**src/rtl/ad7476a_sample_averager_if.sv**
```systemverilog
// Converter-side request/sample handshake plus the averaged valid/ready result stream.
// master: the averager; slave: converter driver and result consumer.
interface ad7476a_sample_averager_if;
  logic        adc_request_o;
  logic [11:0] adc_data_i;
  logic        adc_valid_i;
  logic [11:0] sample_o;
  logic        sample_valid_o;
  logic        sample_ready_i;

  modport master (
    output adc_request_o,
    input  adc_data_i,
    input  adc_valid_i,
    output sample_o,
    output sample_valid_o,
    input  sample_ready_i
  );

  modport slave (
    input  adc_request_o,
    output adc_data_i,
    output adc_valid_i,
    input  sample_o,
    input  sample_valid_o,
    output sample_ready_i
  );
endinterface

```
**src/rtl/ad7476a_sample_averager.sv**
```systemverilog
// Paces AD7476A conversions from a fixed-rate tick, averages 2^AVG_LOG2 samples and
// emits the result on a single-entry valid/ready register. Define ADC_AVG_ROUND_EN to round half up.
module ad7476a_sample_averager #(
  parameter int unsigned CLK_FREQ_HZ    = 100000000,
  parameter int unsigned SAMPLE_RATE_HZ = 1000000,
  parameter int unsigned AVG_LOG2       = 2
) (
  input  logic                              clk_i,
  input  logic                              rst_ni,
  input  logic                              enable_i,
  ad7476a_sample_averager_if.master         bus,
  output logic                              tick_missed_o,
  output logic                              overrun_o,
  input  logic                              clear_status_i
);

  localparam int unsigned TICK_PERIOD = CLK_FREQ_HZ / SAMPLE_RATE_HZ;
  localparam int unsigned CW = (TICK_PERIOD > 2) ? $clog2(TICK_PERIOD) : 1;
  localparam int unsigned AW = 12 + AVG_LOG2;
  localparam int unsigned NW = AVG_LOG2 + 1;
  localparam logic [CW-1:0] TICK_RELOAD = CW'(TICK_PERIOD - 1);
  localparam logic [NW-1:0] N_SAMPLES   = NW'(32'd1 << AVG_LOG2);
`ifdef ADC_AVG_ROUND_EN
  localparam int unsigned ROUND_K = (32'd1 << AVG_LOG2) >> 1;
`else
  localparam int unsigned ROUND_K = 0;
`endif
  localparam logic [AW-1:0] ROUND_AW = AW'(ROUND_K);

  if (TICK_PERIOD < 2) begin : g_bad_rate
    $error("CLK_FREQ_HZ/SAMPLE_RATE_HZ must be at least 2");
  end
  if (AVG_LOG2 > 8) begin : g_bad_avg
    $error("AVG_LOG2 must be in 0..8");
  end

  typedef enum logic [1:0] {IDLE, PENDING, ACCUM} state_e;

  state_e          state_q, state_d;
  logic [CW-1:0]   tick_cnt_q, tick_cnt_d;
  logic [AW-1:0]   acc_q, acc_d;
  logic [NW-1:0]   count_q, count_d;
  logic [11:0]     smp_q, smp_d;
  logic            abort_q, abort_d;
  logic [11:0]     out_q, out_d;
  logic            out_vld_q, out_vld_d;
  logic            miss_q, miss_d;
  logic            ovr_q, ovr_d;

  logic            tick;
  logic            req;
  logic            load;
  logic            set_miss;
  logic            set_ovr;
  logic [AW-1:0]   sum;
  logic [AW-1:0]   sum_rnd;
  logic [11:0]     result;
  logic [NW-1:0]   count_inc;

  // Counter parks at the reload value while disabled so the first tick is a full period out.
  always_comb begin
    tick = enable_i && (tick_cnt_q == '0);
    if (!enable_i || tick) begin
      tick_cnt_d = TICK_RELOAD;
    end else begin
      tick_cnt_d = tick_cnt_q - CW'(1);
    end
  end

  // Width 12+AVG_LOG2 holds N full-scale samples plus N/2, so the sum never wraps.
  always_comb begin
    state_d   = state_q;
    acc_d     = acc_q;
    count_d   = count_q;
    smp_d     = smp_q;
    abort_d   = abort_q;
    req       = 1'b0;
    set_miss  = 1'b0;
    load      = 1'b0;
    sum       = acc_q + AW'(smp_q);
    sum_rnd   = sum + ROUND_AW;
    result    = 12'(sum_rnd >> AVG_LOG2);
    count_inc = count_q + NW'(1);
    unique case (state_q)
      IDLE: begin
        if (tick) state_d = PENDING;
      end
      PENDING: begin
        set_miss = tick;
        req      = !bus.adc_valid_i;
        if (!enable_i) abort_d = 1'b1;
        if (bus.adc_valid_i) begin
          abort_d = 1'b0;
          if (abort_q || !enable_i) begin
            acc_d   = '0;
            count_d = '0;
            state_d = IDLE;
          end else begin
            smp_d   = bus.adc_data_i;
            state_d = ACCUM;
          end
        end
      end
      ACCUM: begin
        set_miss = tick;
        state_d  = IDLE;
        if (count_inc == N_SAMPLES) begin
          acc_d   = '0;
          count_d = '0;
          load    = 1'b1;
        end else begin
          acc_d   = sum;
          count_d = count_inc;
        end
      end
      default: state_d = IDLE;
    endcase
  end

  always_comb begin
    out_d     = out_q;
    out_vld_d = out_vld_q;
    set_ovr   = 1'b0;
    if (load) begin
      if (!out_vld_q || bus.sample_ready_i) begin
        out_d     = result;
        out_vld_d = 1'b1;
      end else begin
        set_ovr = 1'b1;
      end
    end else if (out_vld_q && bus.sample_ready_i) begin
      out_vld_d = 1'b0;
    end
    miss_d = set_miss ? 1'b1 : (clear_status_i ? 1'b0 : miss_q);
    ovr_d  = set_ovr  ? 1'b1 : (clear_status_i ? 1'b0 : ovr_q);
  end

  always_ff @(posedge clk_i or negedge rst_ni) begin
    if (!rst_ni) begin
      state_q    <= IDLE;
      tick_cnt_q <= TICK_RELOAD;
      acc_q      <= '0;
      count_q    <= '0;
      smp_q      <= '0;
      abort_q    <= 1'b0;
      out_q      <= '0;
      out_vld_q  <= 1'b0;
      miss_q     <= 1'b0;
      ovr_q      <= 1'b0;
    end else begin
      state_q    <= state_d;
      tick_cnt_q <= tick_cnt_d;
      acc_q      <= acc_d;
      count_q    <= count_d;
      smp_q      <= smp_d;
      abort_q    <= abort_d;
      out_q      <= out_d;
      out_vld_q  <= out_vld_d;
      miss_q     <= miss_d;
      ovr_q      <= ovr_d;
    end
  end

  assign bus.adc_request_o  = req;
  assign bus.sample_o       = out_q;
  assign bus.sample_valid_o = out_vld_q;
  assign tick_missed_o      = miss_q;
  assign overrun_o          = ovr_q;

endmodule

```
**src/flat_wrapper.sv**
```systemverilog
// flat-port wrapper written by rule: the top's interface ports become plain ports
module ad7476a_sample_averager_flat 
#(
  parameter int unsigned CLK_FREQ_HZ    = 100000000,
  parameter int unsigned SAMPLE_RATE_HZ = 1000000,
  parameter int unsigned AVG_LOG2       = 2
)
  (clk_i, rst_ni, enable_i, tick_missed_o, overrun_o, clear_status_i, bus_adc_request_o, bus_adc_data_i, bus_adc_valid_i, bus_sample_o, bus_sample_valid_o, bus_sample_ready_i);
  ad7476a_sample_averager_if bus_i ();
  input  logic clk_i;
  input  logic rst_ni;
  input  logic enable_i;
  output logic tick_missed_o;
  output logic overrun_o;
  input  logic clear_status_i;
  output wire logic [$bits(bus_i.adc_request_o)-1:0] bus_adc_request_o;
  input wire logic [$bits(bus_i.adc_data_i)-1:0] bus_adc_data_i;
  input wire logic [$bits(bus_i.adc_valid_i)-1:0] bus_adc_valid_i;
  output wire logic [$bits(bus_i.sample_o)-1:0] bus_sample_o;
  output wire logic [$bits(bus_i.sample_valid_o)-1:0] bus_sample_valid_o;
  input wire logic [$bits(bus_i.sample_ready_i)-1:0] bus_sample_ready_i;
  assign bus_adc_request_o = bus_i.adc_request_o;
  assign bus_i.adc_data_i = bus_adc_data_i;
  assign bus_i.adc_valid_i = bus_adc_valid_i;
  assign bus_sample_o = bus_i.sample_o;
  assign bus_sample_valid_o = bus_i.sample_valid_o;
  assign bus_i.sample_ready_i = bus_sample_ready_i;
  ad7476a_sample_averager #(.CLK_FREQ_HZ(CLK_FREQ_HZ), .SAMPLE_RATE_HZ(SAMPLE_RATE_HZ), .AVG_LOG2(AVG_LOG2)) u_core (.clk_i(clk_i), .rst_ni(rst_ni), .enable_i(enable_i), .bus(bus_i), .tick_missed_o(tick_missed_o), .overrun_o(overrun_o), .clear_status_i(clear_status_i));
endmodule
```
**config.mk**
```make
export PLATFORM = asap7
export DESIGN_NAME = ad7476a_sample_averager_flat
export DESIGN_NICKNAME = d
export VERILOG_FILES = /design/src/rtl/ad7476a_sample_averager_if.sv /design/src/rtl/ad7476a_sample_averager.sv /design/src/flat_wrapper.sv
export SDC_FILE = /design/constraint.sdc
export NUM_CORES = 1
export LEC_CHECK = 0
export BUFFER_PORTS_ARGS = -buffer_cell BUFx2_ASAP7_75t_R
export CORE_MARGIN = 1.2
export CORE_UTILIZATION = 40
export CORNER = TC
export DETAILED_ROUTE_END_ITERATION = 10
export PLACE_DENSITY_LB_ADDON = 0.3
export REMOVE_ABC_BUFFERS = 1
export SLEW_MARGIN = 20
export SYNTH_ARGS = -nofsm -noshare
export SYNTH_HDL_FRONTEND = slang
export SYNTH_SLANG_ARGS = --single-unit
```
**constraint.sdc**
```tcl
# times in ps, capacitances in fF
create_clock -name clk_i -period 340 [get_ports clk_i]
set_input_delay 17 -clock clk_i [delete_from_list [all_inputs] [get_ports clk_i]]
set_output_delay 17 -clock clk_i [all_outputs]
set_load 5 [all_outputs]
```
==> flow_metrics.tcl, run 1 <==
set metrics [dict create \
    status "completed" \
    cts_tree "built" \
    grt_start_max_net_pins 31 \
    io_pins 34 \
    final_common_cell "BUFx2" \
    place_inst 485 \
    via_count 3124 \
    cp-start-kind "register" \
    gp_congestion 0.5662 \
    syn_area_per_cell_um2 0.1486 \
    cts_buffers 5 \
    drc 0 \
    dp_hpwl_um 613.7 \
    mostFrequentLayoutCells "69 x BUFx2, 54 x DFFASRHQNx1, 54 x TIEHIx1" \
    yosysUniqueCellTypes 35 \
    maxSlewHeadroom_pct 56.21 \
    die-area_um2 175.6 \
    slew_viol_final 0 \
    diodes 0 \
    min_path_type "in2reg" \
    wire_per_inst_um 1.501 \
    p_leak_nw 45.67 \
    die_h_um 13.25 \
    instances_no_fill 529 \
    synth_area_leaders "DFFASRHQNx1 43%, XOR2x2 5.4%, AO21x1 4.8%" \
    rsz0062_at_grt "false" \
    initial_core_util_pct 41.41 \
    drt-pass1-iter-count 4 \
    core_um2 113.7 \
    finalSetupViolations 0 \
    skew_ps 4.379 \
    port_buffers 33 \
    overflow 0 \
    synth_ff_type "DFFASRHQNx1" \
    seq_area_frac_synth_pct 43.47 \
    drive_gt1_share_pct 39.91 \
    ir_drop_uv 2420 \
    finalCriticalPeriod_ps 329.5 \
    cts_max_path_buffers 2 \
    max_freq_ghz 3.035 \
    critPathKind "reg2reg" \
    synth_cells 317 \
    tightestPinTransition_ps 140.1 \
    setup_tns_ps 0 \
    crit_fanout 6 \
    detail_route.vias_per_cell 5.905 \
    row_count 39 \
    nNetsFinal 468 \
    clk_pin_slew_ps 30 \
    end_kind "register" \
    drt_iter0_markers 53 \
    cts_root_buffer "BUFx4" \
    async_reset_ff_share_pct 100.0 \
    grt_pass1_vias 2991 \
    die_w_um 13.25 \
    clk_latency_ps 60 \
    arrival_ps 374 \
    syn_area_um2 47.09 \
    yosysWarningCount 1 \
    cts_setup_buffers 0 \
    synth_top_cell_by_area "DFFASRHQNx1" \
    cts_sinks 54 \
    areaGrowthSynthToFinish_pct 22.94 \
    fin_crit_sh_pct 96.90 \
    maxCapViolations 0 \
    hold_viol_final 0 \
    grt_usage_pct 5.746 \
    power.density_mw_per_mm2 6320 \
    grt_pass1_wl_mm 1.352 \
    ys_ff_latch 54 \
    htree_levels 2 \
    drt.antenna.violating_nets 0 \
    critPathRequiredTime_ps 385 \
    routed_wl_um 794 \
    synth.top_cell.area_share_pct 43.47 \
]
==> synthesized netlist by cell type (7+ instances only) <==
master and count:
XOR2x2 16, INVx1 34, OR3x1 7, AND2x2 11, BUFx2 8, OAI21x1 12, AND3x1 11, OA21x2 22
NAND2x1 20, XNOR2x2 11, NOR2x1 24, DFFASRHQNx1 54, AO21x1 26, OR2x2 8
==> flip-flops by register name (all words and copies together) (netlist names) <==
register / count
u_core.state_q: 2
u_core.smp_q: 12
u_core.tick_cnt_q: 7
u_core.tick_missed_o: 1
u_core.bus.sample_o: 12
u_core.count_q: 3
u_core.overrun_o: 1
u_core.acc_q: 14
u_core.bus.sample_valid_o: 1
u_core.abort_q: 1
==> worst max-delay path, cell delays in order, from the launching register on <==
cell and delay, ps:
DFFASRHQNx1 82, XNOR2x2 52, OA221x2 35, MAJx2 28, AO21x1 25, AOI221x1 38
XNOR2x1 31, AO21x2 24
==> metal layers <==
layer  GRT usage, %  up-vias  routed length [um]
M1                -     1265                   -
M2            12.93     1728                 316
M3            11.70      107                 399
M4            1.560       24                  50
M5            1.834        0                  27
M6                0        0                   0
M7                0        -                   0
==> kinds of logic after synthesis <==
| family | count (synthesis) | synth area share (%) |
|---|---|---|
| XOR/XNOR | 30 | 10.31 |
| other | 1 | 0.09288 |
| AND/OR/NAND/NOR | 87 | 16.47 |
| buffers and inverters | 48 | 6.006 |
| adder cells (fa/ha/maj) | 5 | 1.393 |
| flip-flops | 54 | 43.47 |
| AO/OA/AOI/OAI | 92 | 22.26 |
==> cell type report <==
class                      instances  area, um^2
clock buffer                       6      0.6853
clock inverter                     2      0.2041
fill                             623       55.83
inverter                          34       1.487
multi-input combinational        214       23.75
sequential                        54       20.47
tap                               78       2.274
tie                               54       2.362
timing repair buffer              87       6.663
==> per-stage QoR <==
stage                     setup slack [ps]  hold WS [ps]  power (mW)  instance area (um^2)  util [%]
after floorplan                      22.67        -9.668      0.2423                 48.07         -
after global placement               19.12         31.96      0.2603                 54.38     47.82
after detailed placement             16.98         32.32      0.2610                 54.38     47.82
after CTS                            10.06         3.461      0.3690                 57.90     50.91
after global routing                 3.163         3.971      0.3797                 57.90     50.91
final                                10.53         4.279      0.3659                 57.90     50.91
==> power breakdown <==
| group | internal, mW | switching (mW) |
|---|---|---|
| logic | 0.0569 | 0.0520 |
| clock network | 0.0403 | 0.0625 |
| registers | 0.145 | 0.00942 |
==> repair_timing <==
item / in CTS / in global routing
endpoints found under the hold margin: 52 / 0
gates resized for setup: 0 / 0
setup endpoints to repair: 0 / 0
hold buffers: 36 / 0
==> final timing paths <==
| check | startpoint | end | slack [ps] | depth (start not counted) |
|---|---|---|---|---|
| min reg2reg | u_core.bus.sample_o[10]$_DFFE_PN0P_ | u_core.bus.sample_o[10]$_DFFE_PN0P_ | 56 | 1 |
| max in group asynchronous | rst_ni | u_core.acc_q[3]$_DFFE_PN0P_ | 240 | 4 |
| max reg2reg | u_core.smp_q[9]$_DFFE_PN0P_ | u_core.bus.sample_o[11]$_DFFE_PN0P_ | 11 | 7 |
| max | u_core.smp_q[9]$_DFFE_PN0P_ | u_core.bus.sample_o[11]$_DFFE_PN0P_ | 11 | 7 |
| min | enable_i | u_core.tick_cnt_q[5]$_DFF_PN1_ | 4 | 4 |
| min in group asynchronous | rst_ni | u_core.bus.sample_o[5]$_DFFE_PN0P_ | 8 | 3 |
Note: power is estimated with default switching activity, not from simulation.
==> run 2, diff against run 1 <==
--- a/config.mk
+++ b/config.mk
@@ -6,6 +6,7 @@
 export NUM_CORES = 1
 export LEC_CHECK = 0
 export BUFFER_PORTS_ARGS = -buffer_cell BUFx2_ASAP7_75t_R
+export CORE_ASPECT_RATIO = 0.5
 export CORE_MARGIN = 1.2
 export CORE_UTILIZATION = 40
 export CORNER = TC
==> run 2 against run 1 <==
Final area is 1.2% lower. Non-clock buffer count stayed put. Die area is 1.8% higher. Via count is 3.3% higher. Final cell count is 4.5% lower. Hold slack worse by 2.1 ps. Sequential share of layout area is 0.44 points higher. Sequential cell count stayed put. Highest routed layer unchanged.
==> flow_metrics.tcl, run 2 (synthesized netlist as in run 1, its figures left out) <==
set metrics [dict create \
    status "completed" \
    die_w_um 17.74 \
    drt_iter0_markers 52 \
    via_count 3227 \
    clk_latency_ps 60 \
    arrival_ps 375 \
    grt_use_m4_pct 1.416 \
    mostFrequentLayoutCells "71 x BUFx2, 54 x DFFASRHQNx1, 54 x TIEHIx1" \
    critPathKind "reg2reg" \
    p_switching_mw 0.1233 \
    skew_ps 4.062 \
    cts_max_path_buffers 2 \
    finalSetupViolations 0 \
    tightestPinTransition_ps 162.5 \
    grt_pass1_vias 2990 \
    final_common_cell "BUFx2" \
    fin_ws_ps 11.55 \
    htree_levels 2 \
    die_h_um 10.07 \
    dp_hpwl_um 603.1 \
    gp_congestion 0.5473 \
    overflow 0 \
    ir_drop_uv 2040 \
    areaGrowthSynthToFinish_pct 21.43 \
    m3_usage_pct 10.66 \
    cp-start-kind "register" \
    wire_per_inst_um 1.616 \
    drc 0 \
    maxSlewHeadroom_pct 49.21 \
    routed_wl_um 816 \
    seqCellArea_um2 20.47 \
    end_kind "register" \
    cts_resized 0 \
    m2_usage_pct 14.12 \
    cts_sinks 54 \
    power_frac_comb_pct 29.5 \
    setup_tns_ps 0 \
    largest-register "u_core.acc_q" \
    nNetsFinal 468 \
    swShare_pct 33.40 \
    slew_viol_final 0 \
    busiest_layer "M2" \
    power_mw 0.3691 \
    io_pins 34 \
    fin_crit_sh_pct 96.60 \
    maxCapViolations 0 \
    place_area_um2 53.60 \
    initial_core_util_pct 42.27 \
    clkPwrFrac_pct 28.6 \
    min_path_type "in2reg" \
    critPathRequiredTime_ps 387 \
    drive_gt1_share_pct 39.91 \
    largest_register_ffs 14 \
    cts_tree "built" \
    row_count 27 \
    grt_usage_pct 5.732 \
    port_buffers 33 \
    dp_slack_ps 15.69 \
    drt-pass1-iter-count 3 \
    core_um2 111.4 \
    p_int_mw 0.2457 \
    detail_route.vias_per_cell 6.390 \
    hold_viol_final 0 \
    clk_pin_slew_ps 30 \
    max_freq_ghz 3.045 \
    n_fill_cell 596 \
    grt_start_max_net_pins 49 \
    final_cell_area_um2 57.18 \
    grt_pass1_wl_mm 1.347 \
    power.density_mw_per_mm2 6454 \
    crit_fanout 6 \
    diodes 0 \
    cts_setup_buffers 0 \
    cts_buffers 5 \
    finalCriticalPeriod_ps 328.4 \
    rsz0062_at_grt "false" \
    p_leak_nw 45.55 \
    die-area_um2 178.7 \
    power.share.sequential_pct 41.8 \
    cts_root_buffer "BUFx4" \
    drt.antenna.violating_nets 0 \
    multi_input_area_um2 23.75 \
]
run 2: changes by cell type in the layout (fill, tap and decap cells not counted):
cell / previous run / this run
INVx5: 0 / 1
BUFx10: 0 / 1
BUFx3: 17 / 16
BUFx2: 69 / 71
INVx4: 1 / 0
BUFx8: 1 / 0
INVx6: 1 / 0
run 2: through the flow:
stage / utilization (%) / instances / hold slack, ps
3_3_place_gp: 48.11 / 460 / 17.16
4_1_cts: 51.33 / 505 / 0.7438
3_5_place_dp: 48.11 / 460 / 17.43
6_report: 51.33 / 505 / 2.157
2_1_floorplan: - / 356 / -9.668
5_1_grt: 51.33 / 505 / 2.993
run 2: worst paths after layout:
path                            depth (start not counted)                                   to  slack, ps                                 from
worst max register to register                          7  u_core.bus.sample_o[11]$_DFFE_PN0P_         12          u_core.acc_q[9]$_DFFE_PN0P_
worst max-delay path                                    7  u_core.bus.sample_o[11]$_DFFE_PN0P_         12          u_core.acc_q[9]$_DFFE_PN0P_
min in group asynchronous                               5       u_core.tick_cnt_q[3]$_DFF_PN0_         12                               rst_ni
worst min register to register                          1  u_core.bus.sample_o[10]$_DFFE_PN0P_         55  u_core.bus.sample_o[10]$_DFFE_PN0P_
max in group asynchronous                               5          u_core.acc_q[3]$_DFFE_PN0P_        259                               rst_ni
worst min-delay path                                    4        u_core.state_q[0]$_DFFE_PN0P_          2                      bus_adc_valid_i
run 2: critical path: stages, from the launching register on:
cell and delay (ps):
DFFASRHQNx1 83, XNOR2x2 50, OA221x2 35, MAJx2 27, AO21x1 25, AOI221x1 39
XNOR2x1 31, AO21x2 24
run 2: cell type report:
cell class / instances / share of cell area [%]
Sequential cell: 54 / 35.80
Timing Repair Buffer: 87 / 11.63
Clock inverter: 1 / 0.1785
Tie cell: 54 / 4.131
Tap cell: 54 / 2.754
Inverter: 34 / 2.601
Clock buffer: 7 / 1.377
Multi-Input combinational cell: 214 / 41.53
run 2: power by group through the flow:
stage | Sequential (mW) | Combinational (mW) | Clock (mW)
3_3_place_gp | 0.159 | 0.102 | 0
4_1_cts | 0.154 | 0.109 | 0.109
6_report | 0.154 | 0.109 | 0.106
2_1_floorplan | 0.159 | 0.0828 | 0
5_1_grt | 0.155 | 0.114 | 0.113
3_5_place_dp | 0.159 | 0.102 | 0
run 2: metal layers:
metal | routed length (um) | vias up
M5 | 33 | 0
M4 | 54 | 29
M7 | 0 | -
M6 | 0 | 0
M1 | - | 1265
M2 | 366 | 1803
M3 | 362 | 130
run 2: what timing repair did:
item | in CTS | in global routing
endpoints found under the hold margin | 26 | 0
setup endpoints to repair | 0 | 0
hold buffers | 37 | 0
